**src/rtl/rv32i_multicycle_control_pkg.sv**
```systemverilog
// Shared types for the multicycle RV32I control unit: FSM states, opcodes and
// the encodings of every datapath select it drives.
package rv_ctrl_pkg;

   typedef enum logic [3:0] {
      FETCH    = 4'd0,
      DECODE   = 4'd1,
      MEMADR   = 4'd2,
      MEMREAD  = 4'd3,
      MEMWB    = 4'd4,
      MEMWRITE = 4'd5,
      EXECUTER = 4'd6,
      EXECUTEI = 4'd7,
      ALUWB    = 4'd8,
      BRANCH   = 4'd9,
      JAL      = 4'd10,
      JALR     = 4'd11,
      LUI      = 4'd12,
      AUIPC    = 4'd13
   } state_t;

   localparam logic [6:0] OP_LOAD   = 7'b0000011;
   localparam logic [6:0] OP_STORE  = 7'b0100011;
   localparam logic [6:0] OP_RTYPE  = 7'b0110011;
   localparam logic [6:0] OP_ITYPE  = 7'b0010011;
   localparam logic [6:0] OP_BRANCH = 7'b1100011;
   localparam logic [6:0] OP_JAL    = 7'b1101111;
   localparam logic [6:0] OP_JALR   = 7'b1100111;
   localparam logic [6:0] OP_LUI    = 7'b0110111;
   localparam logic [6:0] OP_AUIPC  = 7'b0010111;

   typedef enum logic [3:0] {
      ALU_ADD  = 4'b0000,
      ALU_SUB  = 4'b0001,
      ALU_AND  = 4'b0010,
      ALU_OR   = 4'b0011,
      ALU_XOR  = 4'b0100,
      ALU_SLT  = 4'b0101,
      ALU_SLTU = 4'b0110,
      ALU_SLL  = 4'b0111,
      ALU_SRL  = 4'b1000,
      ALU_SRA  = 4'b1001
   } alu_ctrl_t;

   typedef enum logic [2:0] {
      RES_ALUOUT    = 3'b000,
      RES_MEMDATA   = 3'b001,
      RES_ALURESULT = 3'b010,
      RES_IMMEXT    = 3'b011
   } result_src_t;

   typedef enum logic [1:0] {
      SRCA_PC    = 2'b00,
      SRCA_OLDPC = 2'b01,
      SRCA_RS1   = 2'b10
   } alu_src_a_t;

   typedef enum logic [1:0] {
      SRCB_RS2  = 2'b00,
      SRCB_IMM  = 2'b01,
      SRCB_FOUR = 2'b10
   } alu_src_b_t;

   typedef enum logic [2:0] {
      IMM_I = 3'b000,
      IMM_S = 3'b001,
      IMM_B = 3'b010,
      IMM_J = 3'b011,
      IMM_U = 3'b100
   } imm_src_t;

   // Which rule the ALU decoder applies in the current state.
   typedef enum logic [1:0] {
      CLS_ADD    = 2'b00,
      CLS_BRANCH = 2'b01,
      CLS_FUNCT  = 2'b10
   } alu_class_t;

   function automatic imm_src_t imm_src_of(input logic [6:0] op);
      imm_src_t imm;
      case (op)
         OP_LOAD, OP_ITYPE, OP_JALR: imm = IMM_I;
         OP_STORE:                   imm = IMM_S;
         OP_BRANCH:                  imm = IMM_B;
         OP_JAL:                     imm = IMM_J;
         OP_LUI, OP_AUIPC:           imm = IMM_U;
         default:                    imm = IMM_I;
      endcase
      return imm;
   endfunction

endpackage

```
**src/rtl/rv32i_multicycle_control_if.sv**
```systemverilog
// Control/datapath boundary: instruction fields and ALU flags towards the
// controller, selects and write enables back to the datapath.
interface rv32i_multicycle_control_if;
   logic [6:0] op;
   logic [2:0] funct3;
   logic       funct7b5;
   logic       Zero;
   logic       ALUResultLSB;
   logic [2:0] ResultSrc;
   logic       MemWrite;
   logic       IRWrite;
   logic       PCWrite;
   logic       RegWrite;
   logic       AdrSrc;
   logic [1:0] ALUSrcA;
   logic [1:0] ALUSrcB;
   logic [2:0] ImmSrc;
   logic [3:0] ALUControl;
   logic       PCSrc;
   logic       Jump;

   modport master (
      input  op, funct3, funct7b5, Zero, ALUResultLSB,
      output ResultSrc, MemWrite, IRWrite, PCWrite, RegWrite, AdrSrc,
             ALUSrcA, ALUSrcB, ImmSrc, ALUControl, PCSrc, Jump
   );

   modport slave (
      output op, funct3, funct7b5, Zero, ALUResultLSB,
      input  ResultSrc, MemWrite, IRWrite, PCWrite, RegWrite, AdrSrc,
             ALUSrcA, ALUSrcB, ImmSrc, ALUControl, PCSrc, Jump
   );
endinterface

```
**src/rtl/rv32i_multicycle_control_alu_decoder.sv**
```systemverilog
// Maps the state class and instruction fields onto an ALU operation.
module alu_decoder
   import rv_ctrl_pkg::*;
(
   input  alu_class_t alu_class,
   input  logic       op_b5,
   input  logic [2:0] funct3,
   input  logic       funct7b5,
   output alu_ctrl_t  alu_control
);

   always_comb begin
      alu_control = ALU_ADD;
      case (alu_class)
         CLS_BRANCH: begin
            // Equality uses sub/Zero; ordered compares read the slt result bit.
            if (!funct3[2])
               alu_control = ALU_SUB;
            else if (!funct3[1])
               alu_control = ALU_SLT;
            else
               alu_control = ALU_SLTU;
         end
         CLS_FUNCT: begin
            case (funct3)
               3'b000:  alu_control = (op_b5 && funct7b5) ? ALU_SUB : ALU_ADD;
               3'b001:  alu_control = ALU_SLL;
               3'b010:  alu_control = ALU_SLT;
               3'b011:  alu_control = ALU_SLTU;
               3'b100:  alu_control = ALU_XOR;
               3'b101:  alu_control = funct7b5 ? ALU_SRA : ALU_SRL;
               3'b110:  alu_control = ALU_OR;
               default: alu_control = ALU_AND;
            endcase
         end
         default: alu_control = ALU_ADD;
      endcase
   end

endmodule

```
**src/rtl/rv32i_multicycle_control.sv**
```systemverilog
// Moore-style sequencer of the multicycle RV32I core: one state per micro-step,
// datapath controls decoded from the current state and the held instruction.
module rv32i_multicycle_control
   import rv_ctrl_pkg::*;
(
   input logic                          clk,
   input logic                          reset,
   rv32i_multicycle_control_if.master   bus
);

   state_t      cycle_state;
   state_t      state_next;
   state_t      out_state;
   alu_class_t  alu_class;
   alu_ctrl_t   alu_control;
   result_src_t result_src;
   alu_src_a_t  src_a;
   alu_src_b_t  src_b;
   logic        mem_write;
   logic        ir_write;
   logic        pc_write;
   logic        reg_write;
   logic        adr_src;
   logic        pc_src;
   logic        jump;
   logic        branch_taken;

   always_ff @(posedge clk) begin
      if (!reset)
         cycle_state <= FETCH;
      else
         cycle_state <= state_next;
   end

   always_comb begin
      state_next = FETCH;
      case (cycle_state)
         FETCH:  state_next = DECODE;
         DECODE: begin
            case (bus.op)
               OP_LOAD, OP_STORE: state_next = MEMADR;
               OP_RTYPE:          state_next = EXECUTER;
               OP_ITYPE:          state_next = EXECUTEI;
               OP_BRANCH:         state_next = BRANCH;
               OP_JAL:            state_next = JAL;
               OP_JALR:           state_next = JALR;
               OP_LUI:            state_next = LUI;
               OP_AUIPC:          state_next = AUIPC;
               default:           state_next = FETCH;
            endcase
         end
         MEMADR:   state_next = (bus.op == OP_STORE) ? MEMWRITE : MEMREAD;
         MEMREAD:  state_next = MEMWB;
         EXECUTER: state_next = ALUWB;
         EXECUTEI: state_next = ALUWB;
         JAL:      state_next = ALUWB;
         JALR:     state_next = JAL;
         AUIPC:    state_next = ALUWB;
         default:  state_next = FETCH;
      endcase
   end

   always_comb begin
      branch_taken = 1'b0;
      case (bus.funct3)
         3'b000:         branch_taken = bus.Zero;
         3'b001:         branch_taken = !bus.Zero;
         3'b100, 3'b110: branch_taken = bus.ALUResultLSB;
         3'b101, 3'b111: branch_taken = !bus.ALUResultLSB;
         default:        branch_taken = 1'b0;
      endcase
   end

   // Held in reset the datapath sees FETCH selects; write enables are masked below.
   assign out_state = reset ? cycle_state : FETCH;

   always_comb begin
      result_src = RES_ALUOUT;
      src_a      = SRCA_PC;
      src_b      = SRCB_RS2;
      alu_class  = CLS_ADD;
      mem_write  = 1'b0;
      ir_write   = 1'b0;
      pc_write   = 1'b0;
      reg_write  = 1'b0;
      adr_src    = 1'b0;
      pc_src     = 1'b0;
      jump       = 1'b0;
      case (out_state)
         FETCH: begin
            ir_write   = 1'b1;
            pc_write   = 1'b1;
            src_b      = SRCB_FOUR;
            result_src = RES_ALURESULT;
         end
         DECODE: begin
            src_a = SRCA_OLDPC;
            src_b = SRCB_IMM;
         end
         MEMADR: begin
            src_a = SRCA_RS1;
            src_b = SRCB_IMM;
         end
         MEMREAD: begin
            adr_src = 1'b1;
         end
         MEMWB: begin
            result_src = RES_MEMDATA;
            reg_write  = 1'b1;
         end
         MEMWRITE: begin
            adr_src   = 1'b1;
            mem_write = 1'b1;
         end
         EXECUTER: begin
            src_a     = SRCA_RS1;
            src_b     = SRCB_RS2;
            alu_class = CLS_FUNCT;
         end
         EXECUTEI: begin
            src_a     = SRCA_RS1;
            src_b     = SRCB_IMM;
            alu_class = CLS_FUNCT;
         end
         ALUWB: begin
            reg_write = 1'b1;
         end
         BRANCH: begin
            src_a     = SRCA_RS1;
            src_b     = SRCB_RS2;
            alu_class = CLS_BRANCH;
            pc_write  = branch_taken;
            pc_src    = branch_taken;
         end
         JAL: begin
            src_a    = SRCA_OLDPC;
            src_b    = SRCB_FOUR;
            pc_write = 1'b1;
            pc_src   = 1'b1;
            jump     = 1'b1;
         end
         JALR: begin
            src_a = SRCA_RS1;
            src_b = SRCB_IMM;
         end
         LUI: begin
            result_src = RES_IMMEXT;
            reg_write  = 1'b1;
         end
         AUIPC: begin
            src_a = SRCA_OLDPC;
            src_b = SRCB_IMM;
         end
         default: ;
      endcase
   end

   alu_decoder u_alu_decoder (
      .alu_class   (alu_class),
      .op_b5       (bus.op[5]),
      .funct3      (bus.funct3),
      .funct7b5    (bus.funct7b5),
      .alu_control (alu_control)
   );

   assign bus.ResultSrc  = result_src;
   assign bus.ALUSrcA    = src_a;
   assign bus.ALUSrcB    = src_b;
   assign bus.ImmSrc     = imm_src_of(bus.op);
   assign bus.ALUControl = alu_control;
   assign bus.AdrSrc     = adr_src;
   assign bus.PCSrc      = pc_src;
   assign bus.Jump       = jump;
   assign bus.MemWrite   = mem_write & reset;
   assign bus.IRWrite    = ir_write  & reset;
   assign bus.PCWrite    = pc_write  & reset;
   assign bus.RegWrite   = reg_write & reset;

endmodule

```
**src/flat_wrapper.sv**
```systemverilog
// flat-port wrapper written by rule: the top's interface ports become plain ports
module rv32i_multicycle_control_flat import rv_ctrl_pkg::*;
  (clk, reset, bus_op, bus_funct3, bus_funct7b5, bus_Zero, bus_ALUResultLSB, bus_ResultSrc, bus_MemWrite, bus_IRWrite, bus_PCWrite, bus_RegWrite, bus_AdrSrc, bus_ALUSrcA, bus_ALUSrcB, bus_ImmSrc, bus_ALUControl, bus_PCSrc, bus_Jump);
  rv32i_multicycle_control_if bus_i ();
  input logic clk;
  input logic reset;
  input wire logic [$bits(bus_i.op)-1:0] bus_op;
  input wire logic [$bits(bus_i.funct3)-1:0] bus_funct3;
  input wire logic [$bits(bus_i.funct7b5)-1:0] bus_funct7b5;
  input wire logic [$bits(bus_i.Zero)-1:0] bus_Zero;
  input wire logic [$bits(bus_i.ALUResultLSB)-1:0] bus_ALUResultLSB;
  output wire logic [$bits(bus_i.ResultSrc)-1:0] bus_ResultSrc;
  output wire logic [$bits(bus_i.MemWrite)-1:0] bus_MemWrite;
  output wire logic [$bits(bus_i.IRWrite)-1:0] bus_IRWrite;
  output wire logic [$bits(bus_i.PCWrite)-1:0] bus_PCWrite;
  output wire logic [$bits(bus_i.RegWrite)-1:0] bus_RegWrite;
  output wire logic [$bits(bus_i.AdrSrc)-1:0] bus_AdrSrc;
  output wire logic [$bits(bus_i.ALUSrcA)-1:0] bus_ALUSrcA;
  output wire logic [$bits(bus_i.ALUSrcB)-1:0] bus_ALUSrcB;
  output wire logic [$bits(bus_i.ImmSrc)-1:0] bus_ImmSrc;
  output wire logic [$bits(bus_i.ALUControl)-1:0] bus_ALUControl;
  output wire logic [$bits(bus_i.PCSrc)-1:0] bus_PCSrc;
  output wire logic [$bits(bus_i.Jump)-1:0] bus_Jump;
  assign bus_i.op = bus_op;
  assign bus_i.funct3 = bus_funct3;
  assign bus_i.funct7b5 = bus_funct7b5;
  assign bus_i.Zero = bus_Zero;
  assign bus_i.ALUResultLSB = bus_ALUResultLSB;
  assign bus_ResultSrc = bus_i.ResultSrc;
  assign bus_MemWrite = bus_i.MemWrite;
  assign bus_IRWrite = bus_i.IRWrite;
  assign bus_PCWrite = bus_i.PCWrite;
  assign bus_RegWrite = bus_i.RegWrite;
  assign bus_AdrSrc = bus_i.AdrSrc;
  assign bus_ALUSrcA = bus_i.ALUSrcA;
  assign bus_ALUSrcB = bus_i.ALUSrcB;
  assign bus_ImmSrc = bus_i.ImmSrc;
  assign bus_ALUControl = bus_i.ALUControl;
  assign bus_PCSrc = bus_i.PCSrc;
  assign bus_Jump = bus_i.Jump;
  rv32i_multicycle_control u_core (.clk(clk), .reset(reset), .bus(bus_i));
endmodule
```
**config.mk**
```make
export PLATFORM = asap7
export DESIGN_NAME = rv32i_multicycle_control_flat
export DESIGN_NICKNAME = d
export VERILOG_FILES = /design/src/rtl/rv32i_multicycle_control_pkg.sv /design/src/rtl/rv32i_multicycle_control_if.sv /design/src/rtl/rv32i_multicycle_control_alu_decoder.sv /design/src/rtl/rv32i_multicycle_control.sv /design/src/flat_wrapper.sv
export SDC_FILE = /design/constraint.sdc
export NUM_CORES = 1
export LEC_CHECK = 0
export BUFFER_PORTS_ARGS = -buffer_cell BUFx4_ASAP7_75t_R
export CAP_MARGIN = 10
export CORE_AREA = 1 1 6 6.2
export CORNER = TC
export CTS_BUF_LIST = BUFx16f_ASAP7_75t_R
export DETAILED_ROUTE_END_ITERATION = 12
export DIE_AREA = 0 0 7 7.2
export MAX_ROUTING_LAYER = M5
export PLACE_DENSITY = 0.86
export REMOVE_ABC_BUFFERS = 1
export SLEW_MARGIN = 40
export SYNTH_ARGS = -nofsm -noshare
export SYNTH_HDL_FRONTEND = slang
export SYNTH_HIERARCHICAL = 1
export SYNTH_MINIMUM_KEEP_SIZE = 0
export SYNTH_SLANG_ARGS = --single-unit
```
**constraint.sdc**
```tcl
# times in ps, capacitances in fF
create_clock -name clk -period 316 [get_ports clk]
set_input_delay 63.2 -clock clk [delete_from_list [all_inputs] [get_ports clk]]
set_output_delay 63.2 -clock clk [all_outputs]
set_load 1 [all_outputs]
```
---- After elaboration in Yosys (flattened, before gate mapping) ----
Index checks and enable logic that the tools add are counted.
operators by class
  equality and inequality tests ........... 39
  mux-type cells .......................... 23
  bitwise logic cells ..................... 4
  reduce and logical (&&, ||, !) cells .... 18
operators with widths
  kind                                            number
  == test 4 bit (second input constant)           9
  one-hot mux 4 bit (8 select lines)              1
  one-hot mux 4 bit (7 select lines)              1
  == test 4 x 3 -> 1 bit (second input constant)  6
  one-hot mux 4 bit (6 select lines)              1
  == test 7 x 6 -> 1 bit (second input constant)  3
  == test 7 bit (second input constant)           3
  == test 4 x 2 -> 1 bit (second input constant)  4
  == test 7 x 5 -> 1 bit (second input constant)  2
  OR reduction 2 bit                              7
  == test 3 bit (second input constant)           4
  one-hot mux 2 bit (2 select lines)              3
  one-hot mux 3 bit (4 select lines)              1
  OR reduction 5 bit                              2
  == test 4 x 1 -> 1 bit (second input constant)  2
  logical NOT 4 bit                               2
  one-hot mux 4 bit (2 select lines)              1
  == test 7 x 2 -> 1 bit (second input constant)  1
  2-to-1 mux 1 bit                                7
  == test 3 x 2 -> 1 bit (second input constant)  2
  2-to-1 mux 3 bit                                2
  one-hot mux 2 bit (3 select lines)              1
  OR reduction 3 bit                              2
  bitwise AND 1 bit                               4
  11 further kinds                                13
word-level totals
  bits in registers ....................... 4
  input bits .............................. 15
  output and inout bits ................... 21

---- Depth between registers and ports, before layout ----
Gate-level depths: netlist of the first run.
  depth after elaboration ................. 6
  depth in mapped cells ................... 6
  depth with buffers taken out ............ 5

---- By module ----
The synthesis of the first run kept the hierarchy.
by module, submodules not included
  module                    times used  cells an instance  area each (µm²)  sequential area each (µm²)
  rv32i_multicycle_control  1           88                 9.856            1.166
  alu_decoder               1           20                 1.852            0.000

---- Worst setup path before layout of the first run ----
Ideal clock, no wire load.
  path type ............................... reg2out
  start point ............................. register u_core.cycle_state[0]
  end point ............................... output port bus_ALUControl[1]
  arrival ................................. 219.5 ps
  required time ........................... 252.8 ps
  setup slack ............................. 33.3 ps
  stages on the path, launching flop included .. 7
  buffers on the path ..................... 1
  cells stage by stage .................... DFFHQNx1 > BUFx6f > INVx1 > AND5x2 > INVx1 > AND2x2 > AO32x1
between the ends
  cells in the longest elaborated chain, start to end .. 6
  elaborated cells on any way between the ends .. 9
ends and longest elaborated chain
  item                                                     line                                        text
  start, declared                                          rv32i_multicycle_control.sv:11              state_t cycle_state;
  start signal, assigned                                   rv32i_multicycle_control.sv:32              cycle_state <= state_next;
  2-to-1 mux 4 bit (*)                                     rv32i_multicycle_control.sv:75              assign out_state = reset ? cycle_state : FETCH;
  == test 4 x 3 -> 1 bit                                   rv32i_multicycle_control.sv:89              case (out_state)
  OR reduction 2 bit (no source line)                      --
  one-hot mux 2 bit (2 select lines) (*)                   rv32i_multicycle_control.sv:89
  named net u_core.alu_class[0]                            rv32i_multicycle_control.sv:14              alu_class_t alu_class;
  == test 2 bit or == test 2 x 1 -> 1 bit (tied branches)  rv32i_multicycle_control_alu_decoder.sv:14  case (alu_class)
  one-hot mux 4 bit (2 select lines) (*)                   rv32i_multicycle_control_alu_decoder.sv:14
  end, declared                                            flat_wrapper.sv:21                          output wire logic [$bits(bus_i.ALUControl)-1:0] bus_ALUControl;
The timed path passes the listed nets; every way through them passes the cells marked *.

---- Worst setup path after layout of the first run ----
  start point ............................. register u_core.cycle_state[2]
  end point ............................... output port bus_PCWrite
between the ends
  cells in the longest elaborated chain, start to end .. 5
  elaborated cells on any way between the ends .. 7
ends and longest elaborated chain
  item                                                line                             text
  2-to-1 mux 4 bit (*)                                rv32i_multicycle_control.sv:75
  == test 4 bit or logical NOT 4 bit (tied branches)  rv32i_multicycle_control.sv:89
  OR reduction 2 bit (no source line)                 --
  one-hot mux 1 bit (2 select lines) (*)              rv32i_multicycle_control.sv:89
  bitwise AND 1 bit (*)                               rv32i_multicycle_control.sv:176  assign bus.PCWrite = pc_write & reset;
  end, declared                                       flat_wrapper.sv:15               output wire logic [$bits(bus_i.PCWrite)-1:0] bus_PCWrite;
Mark *: on every way between the ends. The rest lies on a longest branch, timed or not.

==> out/summary.txt, run 1 <==
Status = finished, violations left
Violated checks = negative setup slack
Area of the multi-input gates = 9.05 sq um
Async SR Flop Fraction = 0
Routed vias/inst = 6.58
Peak supply drop = 0.00392 V
Area leader, netlist = DFFHQNx1
Gate power share = 0.236
Synth top area share = 0.0996
H-Tree Depth = 1
Final worst-path cycle share = 1.00
Switching part of the total = 0.210
First-pass GRT wire length = 552 um
Skew-Pair Late Insertion Delay = 34 ps
Syn Area/Cell = 0.108 sq um
CP endpoint kind = output port
WL final = 361 um
Cells along the critical path = BUFx6f -> BUFx6f -> AND5x2 -> OR2x6 -> AO32x2 -> BUFx6f
Sink Count = 4
Critical path required time = 253 ps
Top reg by flops = u_core/cycle_state
Core Area = 24.1 sq um
DIE HEIGHT = 7.20 um
Main synth FF type = DFFHQNx1
Internal = 96.6 uW
Maximum clock path buffer count = 2
Max-Cap Viols = 0
Ys Warns = 34
Pwr dens = 6350 nW/um^2
Synth Instances = 108
Post-route antenna net violation count = 0
Arr. time, crit path = 253 ps
Worst min-delay path class = in -> reg
Average wire per standard cell = 1.81 um
Critical Path Start Type = register
WS Path Type = reg -> out
Min Tclk post-route = 316 ps
Pin count of the biggest net entering global routing = 16
Register area = 1.18 sq um
Setup TNS = -0.332 ps
Clock Skews = 0.879 ps
GR Overflow Total = 0
P_leak = 24.3 nW
Reg2Reg Setup Slack = 67 ps
Unrepaired setup endpoints after global routing = true
Hold endpoint = u_core/cycle_state[2]
Worst hold start = bus_op[3]
Area contributors post-synth = DFFHQNx1 (10%), AND3x1 (9.0%), AND2x2 (6.7%)
Rows = 18
Port bufs = 34
Vias in the first global route = 1200
Worst path max stage delay = 63 ps
DRC viols = 0
Gpl congestion = 0.523
Psw = 25.6 uW
Most common cell after layout, fill and taps aside = BUFx4
Clock Tree Root = BUFx16f
Initial DRC Count = 7
Cell area after synthesis = 11.7 sq um
Max reg flops = 4
Worst reg2reg path depth = 7
Die ar. = 50.4 sq um
Worst Hold Path Cells = 3
Final WS setup = -0.332 ps
Core Util, Final = 0.798
Post-synth cell types = 32
Share of post-route cells with drive strength above 1 = 0.613
Largest registers = u_core/cycle_state x4
Dpl hpwl = 238 um
Die width = 7 um
Final-report setup violation count = 1
TritonCTS clock tree = done
Max-slew violations = 0
ANT cells = 0
Rel. slew slack = 0.845
Worst R2R Start = u_core/cycle_state[2]
Worst-Margin Slew = 49.5 ps
Clock power share = 0.633
Crit path max-delay cell type = DFFHQNx1
Flop pwr share = 0.131
Overall Global Routing Usage = 0.111
Final hold vios = 0
Top cell by count, worst path = BUFx6f
I/O pins = 36
Sequential share of the synthesized area = 0.0996
Num CTS Buffers = 3
Nets = 180
Clock-pin slew on the worst setup and hold paths = 7 ps
Initial Util = 0.485
Commonest non-fill, non-tap cells in the layout = BUFx4 (26), BUFx3 (19), INVx1 (13), AND3x1 (12)
Worst R2R End = u_core/cycle_state[1]
FF+latch count, synth = 4
DR pass1 iterations = 3
CP max FO = 4
Vias = 1310
Fill cell count = 122
Maximum clock rate = 3.16 GHz
Area grow syn2layout = 64.5%
## critical path: cells and delay by family (launching register included)
| kind | cells | cell delay [ps] |
|---|---|---|
| and+or+nand+nor | 2 | 54 |
| AOI/OAI and AO/OA | 1 | 36 |
| DFF | 1 | 63 |
| buffers and inverters | 3 | 65 |
## worst max-delay path by stage
stage | end | slack, ps | from
2_1_floorplan | bus_ALUControl[0] | 10 | u_core/cycle_state[1]
3_3_place_gp | bus_ALUControl[1] | 14 | reset
3_5_place_dp | bus_ALUControl[1] | 10 | reset
4_1_cts | bus_ALUControl[0] | -2 | u_core/cycle_state[1]
5_1_grt | bus_ALUControl[1] | -5 | u_core/cycle_state[1]
6_report | bus_PCWrite | -0.3 | u_core/cycle_state[2]
## logic make-up (layout without fill, tap and decap cells)
group,count (synthesis),after routing,share of synthesized area
AND/OR/NAND/NOR,46,46,0.412
AO/OA/AOI/OAI,30,30,0.309
buffers and inverters,24,79,0.134
flip-flops,4,4,0.0996
XOR/XNOR,3,3,0.0411
other,1,1,0.00374
## what timing repair did
| action | in CTS | in global routing |
|---|---|---|
| resized for setup | 13 | 11 |
| pin swaps | 6 | 6 |
| cloned | 0 | 0 |
| endpoints found under the setup margin | 6 | 9 |
| setup buffers | 13 | 4 |
| hold buffers | 0 | 0 |
## synth_stat cells (2+ instances only)
master,n
INVx1,17
AND3x1,12
AND2x2,9
AO21x1,8
OA211x2,6
NOR2x1,5
AND4x2,4
AND5x1,4
BUFx6f,4
DFFHQNx1,4
OA21x2,4
OR3x1,4
AO32x1,3
AND4x1,2
AND5x2,2
AOI211x1,2
BUFx2,2
XNOR2x2,2
## power by group through the flow
stage	Sequential [mW]	Clock (mW)	Combinational, mW
2_1_floorplan	0.0169	0	0.0126
3_3_place_gp	0.0163	0	0.0262
3_5_place_dp	0.0163	0	0.0266
4_1_cts	0.0161	0.0777	0.0277
5_1_grt	0.0161	0.0788	0.0298
6_report	0.0161	0.0774	0.0288
## layer usage
layer  wire [um]  up-vias  part of all wire  global-route usage
M2           125      688              0.35               0.171
M3           186      101              0.52               0.195
M5            11        0             0.030              0.0284
M1             -      510                 -                   -
M4            38       11              0.11              0.0164
M7             0        -                 0                   -
M6             0        0                 0                   -
## stage by stage
step	total power [mW]	instance area, sq um	std cells	setup WS [ps]	hold slack, ps
5_1_grt	0.125	19.3	199	-4.72	79.0
6_report	0.122	19.3	199	-0.332	77.5
3_5_place_dp	0.0429	16.2	179	9.91	95.5
3_3_place_gp	0.0425	16.2	179	13.7	95.6
2_1_floorplan	0.0295	11.0	102	9.77	75.8
4_1_cts	0.121	18.6	195	-1.61	77.3
## final cells by class
| class | instances | share of cell area |
|---|---|---|
| clock buffer | 3 | 0.0500 |
| tap | 36 | 0.0545 |
| tie | 1 | 0.00227 |
| sequential | 4 | 0.0613 |
| inverter | 18 | 0.0469 |
| timing repair buffer | 58 | 0.315 |
| multi-input combinational | 79 | 0.470 |
(Power assumes the default switching activity.)
==> run 2, diff against run 1 <==
--- a/config.mk
+++ b/config.mk
@@ -15,3 +15,3 @@
 export MAX_ROUTING_LAYER = M5
-export PLACE_DENSITY = 0.86
+export PLACE_DENSITY = 0.87
 export REMOVE_ABC_BUFFERS = 1
==> constraint.sdc (replaced) <==
# times in ps, capacitances in fF
create_clock -name clk -period 316 [get_ports clk]
set_input_delay 15.8 -clock clk [delete_from_list [all_inputs] [get_ports clk]]
set_output_delay 15.8 -clock clk [all_outputs]
set_load 1 [all_outputs]
==> out/summary.txt, run 2 (synthesis results as in run 1) <==
Nets = 159 (-12%)
Clock-pin slew on the worst setup and hold paths = 7 ps (about the same)
Rows = 18 (unchanged)
CP endpoint kind = output port
Share of post-route cells with drive strength above 1 = 0.514 (-0.0994)
ANT cells = 0 (unchanged)
Setup TNS = 0 ps (+0.332 ps)
Post-route antenna net violation count = 0 (unchanged)
Worst-Margin Slew = 84.9 ps (+35.5 ps)
P_leak = 18.0 nW (-26%)
Maximum clock path buffer count = 2 (unchanged)
WL M2 = 107 um (-14%)
Vias = 1148 (-12%)
Critical Path Start Type = register
Port bufs = 34 (unchanged)
Rel. slew slack = 0.735 (-0.111)
Max reg flops = 4 (unchanged)
Final worst-path cycle share = 0.938 (-0.0632)
Die ar. = 50.4 sq um (unchanged)
WL M3 = 155 um (-17%)
TritonCTS clock tree = done
Most common cell after layout, fill and taps aside = BUFx4
Status = completed
DIE HEIGHT = 7.20 um (unchanged)
Commonest non-fill, non-tap cells in the layout = BUFx4 (34), INVx1 (17), AND3x1 (12), AND2x2 (9), AO21x1 (8)
Worst min-delay path class = in -> reg
Average wire per standard cell = 1.67 um (-7.7%)
WS Path Type = reg -> out
Clock Skews = 0.723 ps (-0.156 ps)
Final-report setup violation count = 0 (-1)
Sink Count = 4 (unchanged)
Unrepaired setup endpoints after global routing = false
Critical path required time = 300 ps (+47 ps)
M4 wire len = 22 um (-42%)
CP max FO = 8 (+4)
Arr. time, crit path = 281 ps (+27 ps)
Dpl hpwl = 234 um (-1.8%)
Max-slew violations = 0 (unchanged)
Area grow syn2layout = 42.8%
DRC viols = 0 (unchanged)
H-Tree Depth = 1 (unchanged)
Pin count of the biggest net entering global routing = 16 (unchanged)
Initial DRC Count = 17 (+10)
GR Overflow Total = 0 (unchanged)
Routed vias/inst = 6.45 (-2.0%)
Pre-CTS setup slack = 58.7 ps (+48.8 ps)
Min Tclk post-route = 296 ps (-20.0 ps)
Post-CTS Setup Repair Bufs = 0 (-13)
Post-CTS resize count = 0 (-13)
DR pass1 iterations = 4 (+1)
WL final = 298 um (-17%)
Skew-Pair Late Insertion Delay = 34 ps (about the same)
First-pass GRT wire length = 505 um (-8.5%)
Num CTS Buffers = 3 (unchanged)
Initial Util = 0.485 (unchanged)
Vias in the first global route = 1151 (-4.1%)
Largest registers = u_core/cycle_state x4
Final hold vios = 0 (unchanged)
Peak supply drop = 0.00406 V (+3.6%)
I/O pins = 36 (unchanged)
Clock Tree Root = BUFx16f
Gpl congestion = 0.518 (-0.82%)
Overall Global Routing Usage = 0.102 (-0.00946)
Core Area = 24.1 sq um (unchanged)
Final WS setup = 19.6 ps (+20.0 ps)
Max-Cap Viols = 0 (unchanged)
Maximum clock rate = 3.37 GHz (+6.7%)
Top reg by flops = u_core/cycle_state
Hold bufs inserted after CTS = 0 (unchanged)
Die width = 7 um (unchanged)
Pwr dens = 7150 nW/um^2 (+13%)
-- run 2: cell types whose count changed in the layout (fill, tap and decap cells not counted), sizes merged --
cell and change:
BUF -21
-- run 2: final cells by class --
type / count / area (sq um)
inverter: 18 / 0.846
multi-input combinational: 79 / 8.92
sequential: 4 / 1.17
tie: 1 / 0.0437
clock buffer: 3 / 0.962
timing repair buffer: 37 / 3.73
fill: 145 / 7.42
tap: 36 / 1.05
-- run 2: through the flow --
stage / total power, mW / utilization / hold slack, ps / cells / cell area (sq um)
CTS: 0.120 / 0.693 / 32.4 / 178 / 16.7
floorplan: 0.0295 / - / 28.4 / 102 / 11.0
finish: 0.120 / 0.693 / 32.5 / 178 / 16.7
global placement: 0.0416 / 0.653 / 65.5 / 175 / 15.8
detailed placement: 0.0420 / 0.653 / 67.0 / 175 / 15.8
global route: 0.122 / 0.693 / 33.6 / 178 / 16.7
-- run 2: worst paths after layout --
kind	start	end	slack, ps	cells past startpoint
setup / recovery	u_core/cycle_state[3]	bus_ALUControl[1]	20	6
hold / removal	bus_op[3]	u_core/cycle_state[2]	32	3
setup reg to reg	u_core/cycle_state[3]	u_core/cycle_state[1]	83	4
hold reg to reg	u_core/cycle_state[0]	u_core/cycle_state[0]	97	2
-- run 2: per-layer routing --
metal | GRT usage | part of all wire | up-vias
M1 | - | - | 468
M2 | 0.147 | 0.36 | 590
M3 | 0.174 | 0.52 | 78
M4 | 0.0172 | 0.074 | 12
M5 | 0.0405 | 0.044 | 0
M6 | - | 0 | 0
M7 | - | 0 | -
-- run 2: worst max-delay path, cell delays in order (launching register included) --
cell and delay, ps:
DFFHQNx1 80, INVx5 20, AND5x2 47, INVx1 16, AND2x2 25, AO32x1 31
BUFx4 26
-- run 2: power breakdown --
part           internal [mW]  total [mW]  switching [mW]  leakage, nW
Clock                 0.0652      0.0777          0.0124         1.53
Combinational         0.0137      0.0259          0.0122         15.6
Sequential            0.0157      0.0160        0.000308        0.886
==> run 3, diff against run 2 <==
Settings changed: PLACE_DENSITY 0.87 to 0.86, SYNTH_HIERARCHICAL 1 to unset, SYNTH_MINIMUM_KEEP_SIZE 0 to unset.
==> out/summary.txt, run 3 <==
Internal = 96.6 uW (+2.1%)
TritonCTS clock tree = done
CP max FO = 9 (+1)
Clock Skews = 0.812 ps (+0.0884 ps)
Area leader, netlist = DFFHQNx1
Critical path required time = 300 ps (about the same)
Commonest non-fill, non-tap cells in the layout = BUFx4 (34), AND3x1 (12), OA21x2 (11)
Post-CTS Setup Repair Bufs = 0 (unchanged)
Area of the multi-input gates = 8.86 sq um (-0.65%)
Largest registers = u_core.cycle_state x4
Async SR Flop Fraction = 0 (unchanged)
WL final = 265 um (-11%)
H-Tree Depth = 1 (unchanged)
Die ar. = 50.4 sq um (unchanged)
Arr. time, crit path = 282 ps (about the same)
Initial Util = 0.475 (-0.0103)
Cells along the critical path = NOR2x1 -> AND2x2 -> AO21x1 -> AO21x1 -> AND2x2 -> BUFx4
DRC viols = 0 (unchanged)
I/O pins = 36 (unchanged)
Final worst-path cycle share = 0.942 (+0.00441)
Crit path max-delay cell type = DFFHQNx1
Cell area after synthesis = 11.5 sq um (-2.1%)
Sequential share of the synthesized area = 0.102 (+0.00215)
Port bufs = 34 (unchanged)
DIE HEIGHT = 7.20 um (unchanged)
Core Area = 24.1 sq um (unchanged)
Clock-pin slew on the worst setup and hold paths = 7 ps (about the same)
Critical Path Start Type = register
Synth top area share = 0.102 (+0.00215)
Num CTS Buffers = 3 (unchanged)
Vias = 1121 (-2.4%)
Maximum clock path buffer count = 2 (unchanged)
Top reg by flops = u_core.cycle_state
First-pass GRT wire length = 456 um (-9.7%)
Share of post-route cells with drive strength above 1 = 0.596 (+0.0817)
Vias in the first global route = 1072 (-6.9%)
Initial DRC Count = 34 (+17)
Count leader, synth = AND3x1
Worst path max stage delay = 88 ps (+8 ps)
ANT cells = 0 (unchanged)
Setup TNS = 0 ps (unchanged)
Ys Warns = 1 (-97%)
Syn Area/Cell = 0.106 sq um (-2.1%)
Area grow syn2layout = 43.8%
Average wire per standard cell = 1.50 um (-11%)
Maximum clock rate = 3.36 GHz (-0.47%)
Min Tclk post-route = 298 ps (+1.39 ps)
CP endpoint kind = output port
Core Util, Final = 0.682 (-0.0103)
Dpl cells = 174 (-0.57%)
P_leak = 19.4 nW (+8.0%)
Clock Tree Root = BUFx16f
Area contributors post-synth = DFFHQNx1 (10%), OA21x2 (9.8%), AND3x1 (9.2%)
Skew-Pair Late Insertion Delay = 34 ps (about the same)
Most common cell after layout, fill and taps aside = BUFx4
Register area = 1.17 sq um (unchanged)
Rows = 18 (unchanged)
Main synth FF type = DFFHQNx1
Pwr dens = 7370 nW/um^2 (+3.0%)
Post-route antenna net violation count = 0 (unchanged)
Sink Count = 4 (unchanged)
Flop pwr share = 0.135 (about the same)
Max reg flops = 4 (unchanged)
GR Overflow Total = 0 (unchanged)
Psw = 24.8 uW (-0.57%)
Status = completed
Post-synth cell types = 35 (+9.4%)
WS Path Type = reg -> out
Fill cell count = 149 (+2.8%)
DR pass1 iterations = 2 (-2)
Gate power share = 0.229 (+0.012)
Hold bufs inserted after CTS = 0 (unchanged)
Worst-Margin Slew = 94.9 ps (+9.92 ps)
Synth Instances = 108 (unchanged)
Final-report setup violation count = 0 (unchanged)
Overall Global Routing Usage = 0.0881 (-0.0138)
Rel. slew slack = 0.704 (-0.0310)
FF+latch count, synth = 4 (unchanged)
Switching part of the total = 0.204 (-0.00429)
Post-CTS resize count = 0 (unchanged)
WL M2 = 102 um (-4.7%)
Clock power share = 0.637 (-0.012)
Gpl congestion = 0.530 (+2.2%)
Final hold vios = 0 (unchanged)
Routed vias/inst = 6.33 (-1.8%)
Peak supply drop = 0.00405 V (-0.29%)
Die width = 7 um (unchanged)
Worst min-delay path class = in -> reg
Final cell count without fillers = 177 (-0.56%)
Dpl hpwl = 215 um (-7.9%)
Hold Slack = 33.3 ps (+0.790 ps)
Nets = 158 (-0.63%)
Post-synth top cells = AND3x1 (12), OA21x2 (11), AND2x2 (9), AO21x1 (9), INVx1 (9)
Pin count of the biggest net entering global routing = 17 (+1)
M4 wire len = 18 um (-18%)
WL M3 = 129 um (-17%)
Max-Cap Viols = 0 (unchanged)
Max-slew violations = 0 (unchanged)
Unrepaired setup endpoints after global routing = false
[run 3: area by class of cell]
type / count / area share
Tie cell: 1 / 0.00265
Timing Repair Buffer: 36 / 0.221
Tap cell: 36 / 0.0637
Multi-Input combinational cell: 83 / 0.538
Clock buffer: 3 / 0.0584
Inverter: 14 / 0.0451
Sequential cell: 4 / 0.0708
[run 3: power by group through the flow]
stage / Sequential (mW) / Combinational [mW] / Clock (mW)
after floorplan: 0.0170 / 0.0145 / 0
after global placement: 0.0166 / 0.0274 / 0
after detailed placement: 0.0166 / 0.0277 / 0
after CTS: 0.0164 / 0.0278 / 0.0774
after global routing: 0.0164 / 0.0290 / 0.0791
final: 0.0164 / 0.0278 / 0.0773
[run 3: kinds of logic after synthesis]
kind of cell | share of synthesized area
other cells | 0.00382
xor+xnor | 0.0712
flops | 0.102
simple gates | 0.410
compound gates | 0.293
buf+inv | 0.121
[run 3: stage by stage]
step | setup WS (ps) | power (mW) | cell area (sq um)
after global placement | 59.5 | 0.0440 | 15.5
after CTS | 17.7 | 0.122 | 16.5
after detailed placement | 56.5 | 0.0443 | 15.5
after global routing | 10.9 | 0.124 | 16.5
after floorplan | 83.1 | 0.0315 | 10.8
final | 18.2 | 0.121 | 16.5
[run 3: layer usage]
layer	global-route usage	vias up	part of all wire
M7	-	-	0
M6	-	0	0
M5	0.0293	0	0.053
M4	0.0164	20	0.068
M3	0.137	72	0.49
M2	0.146	581	0.38
M1	-	448	-
[run 3: worst paths after layout]
kind,to,slack [ps],depth (start not counted),start
worst max-delay path,bus_ALUSrcA[0],18,6,u_core.cycle_state[1]
worst min-delay path,u_core.cycle_state[2],33,3,bus_op[4]
worst max register to register,u_core.cycle_state[3],81,5,u_core.cycle_state[1]
worst min register to register,u_core.cycle_state[0],103,2,u_core.cycle_state[0]
[run 3: critical path: cells and delay by family, from the launching register on]
kind | cells | cell delay [ps]
flip-flops | 1 | 88
AND/OR/NAND/NOR | 3 | 93
AO/OA/AOI/OAI | 2 | 41
buffers and inverters | 1 | 25
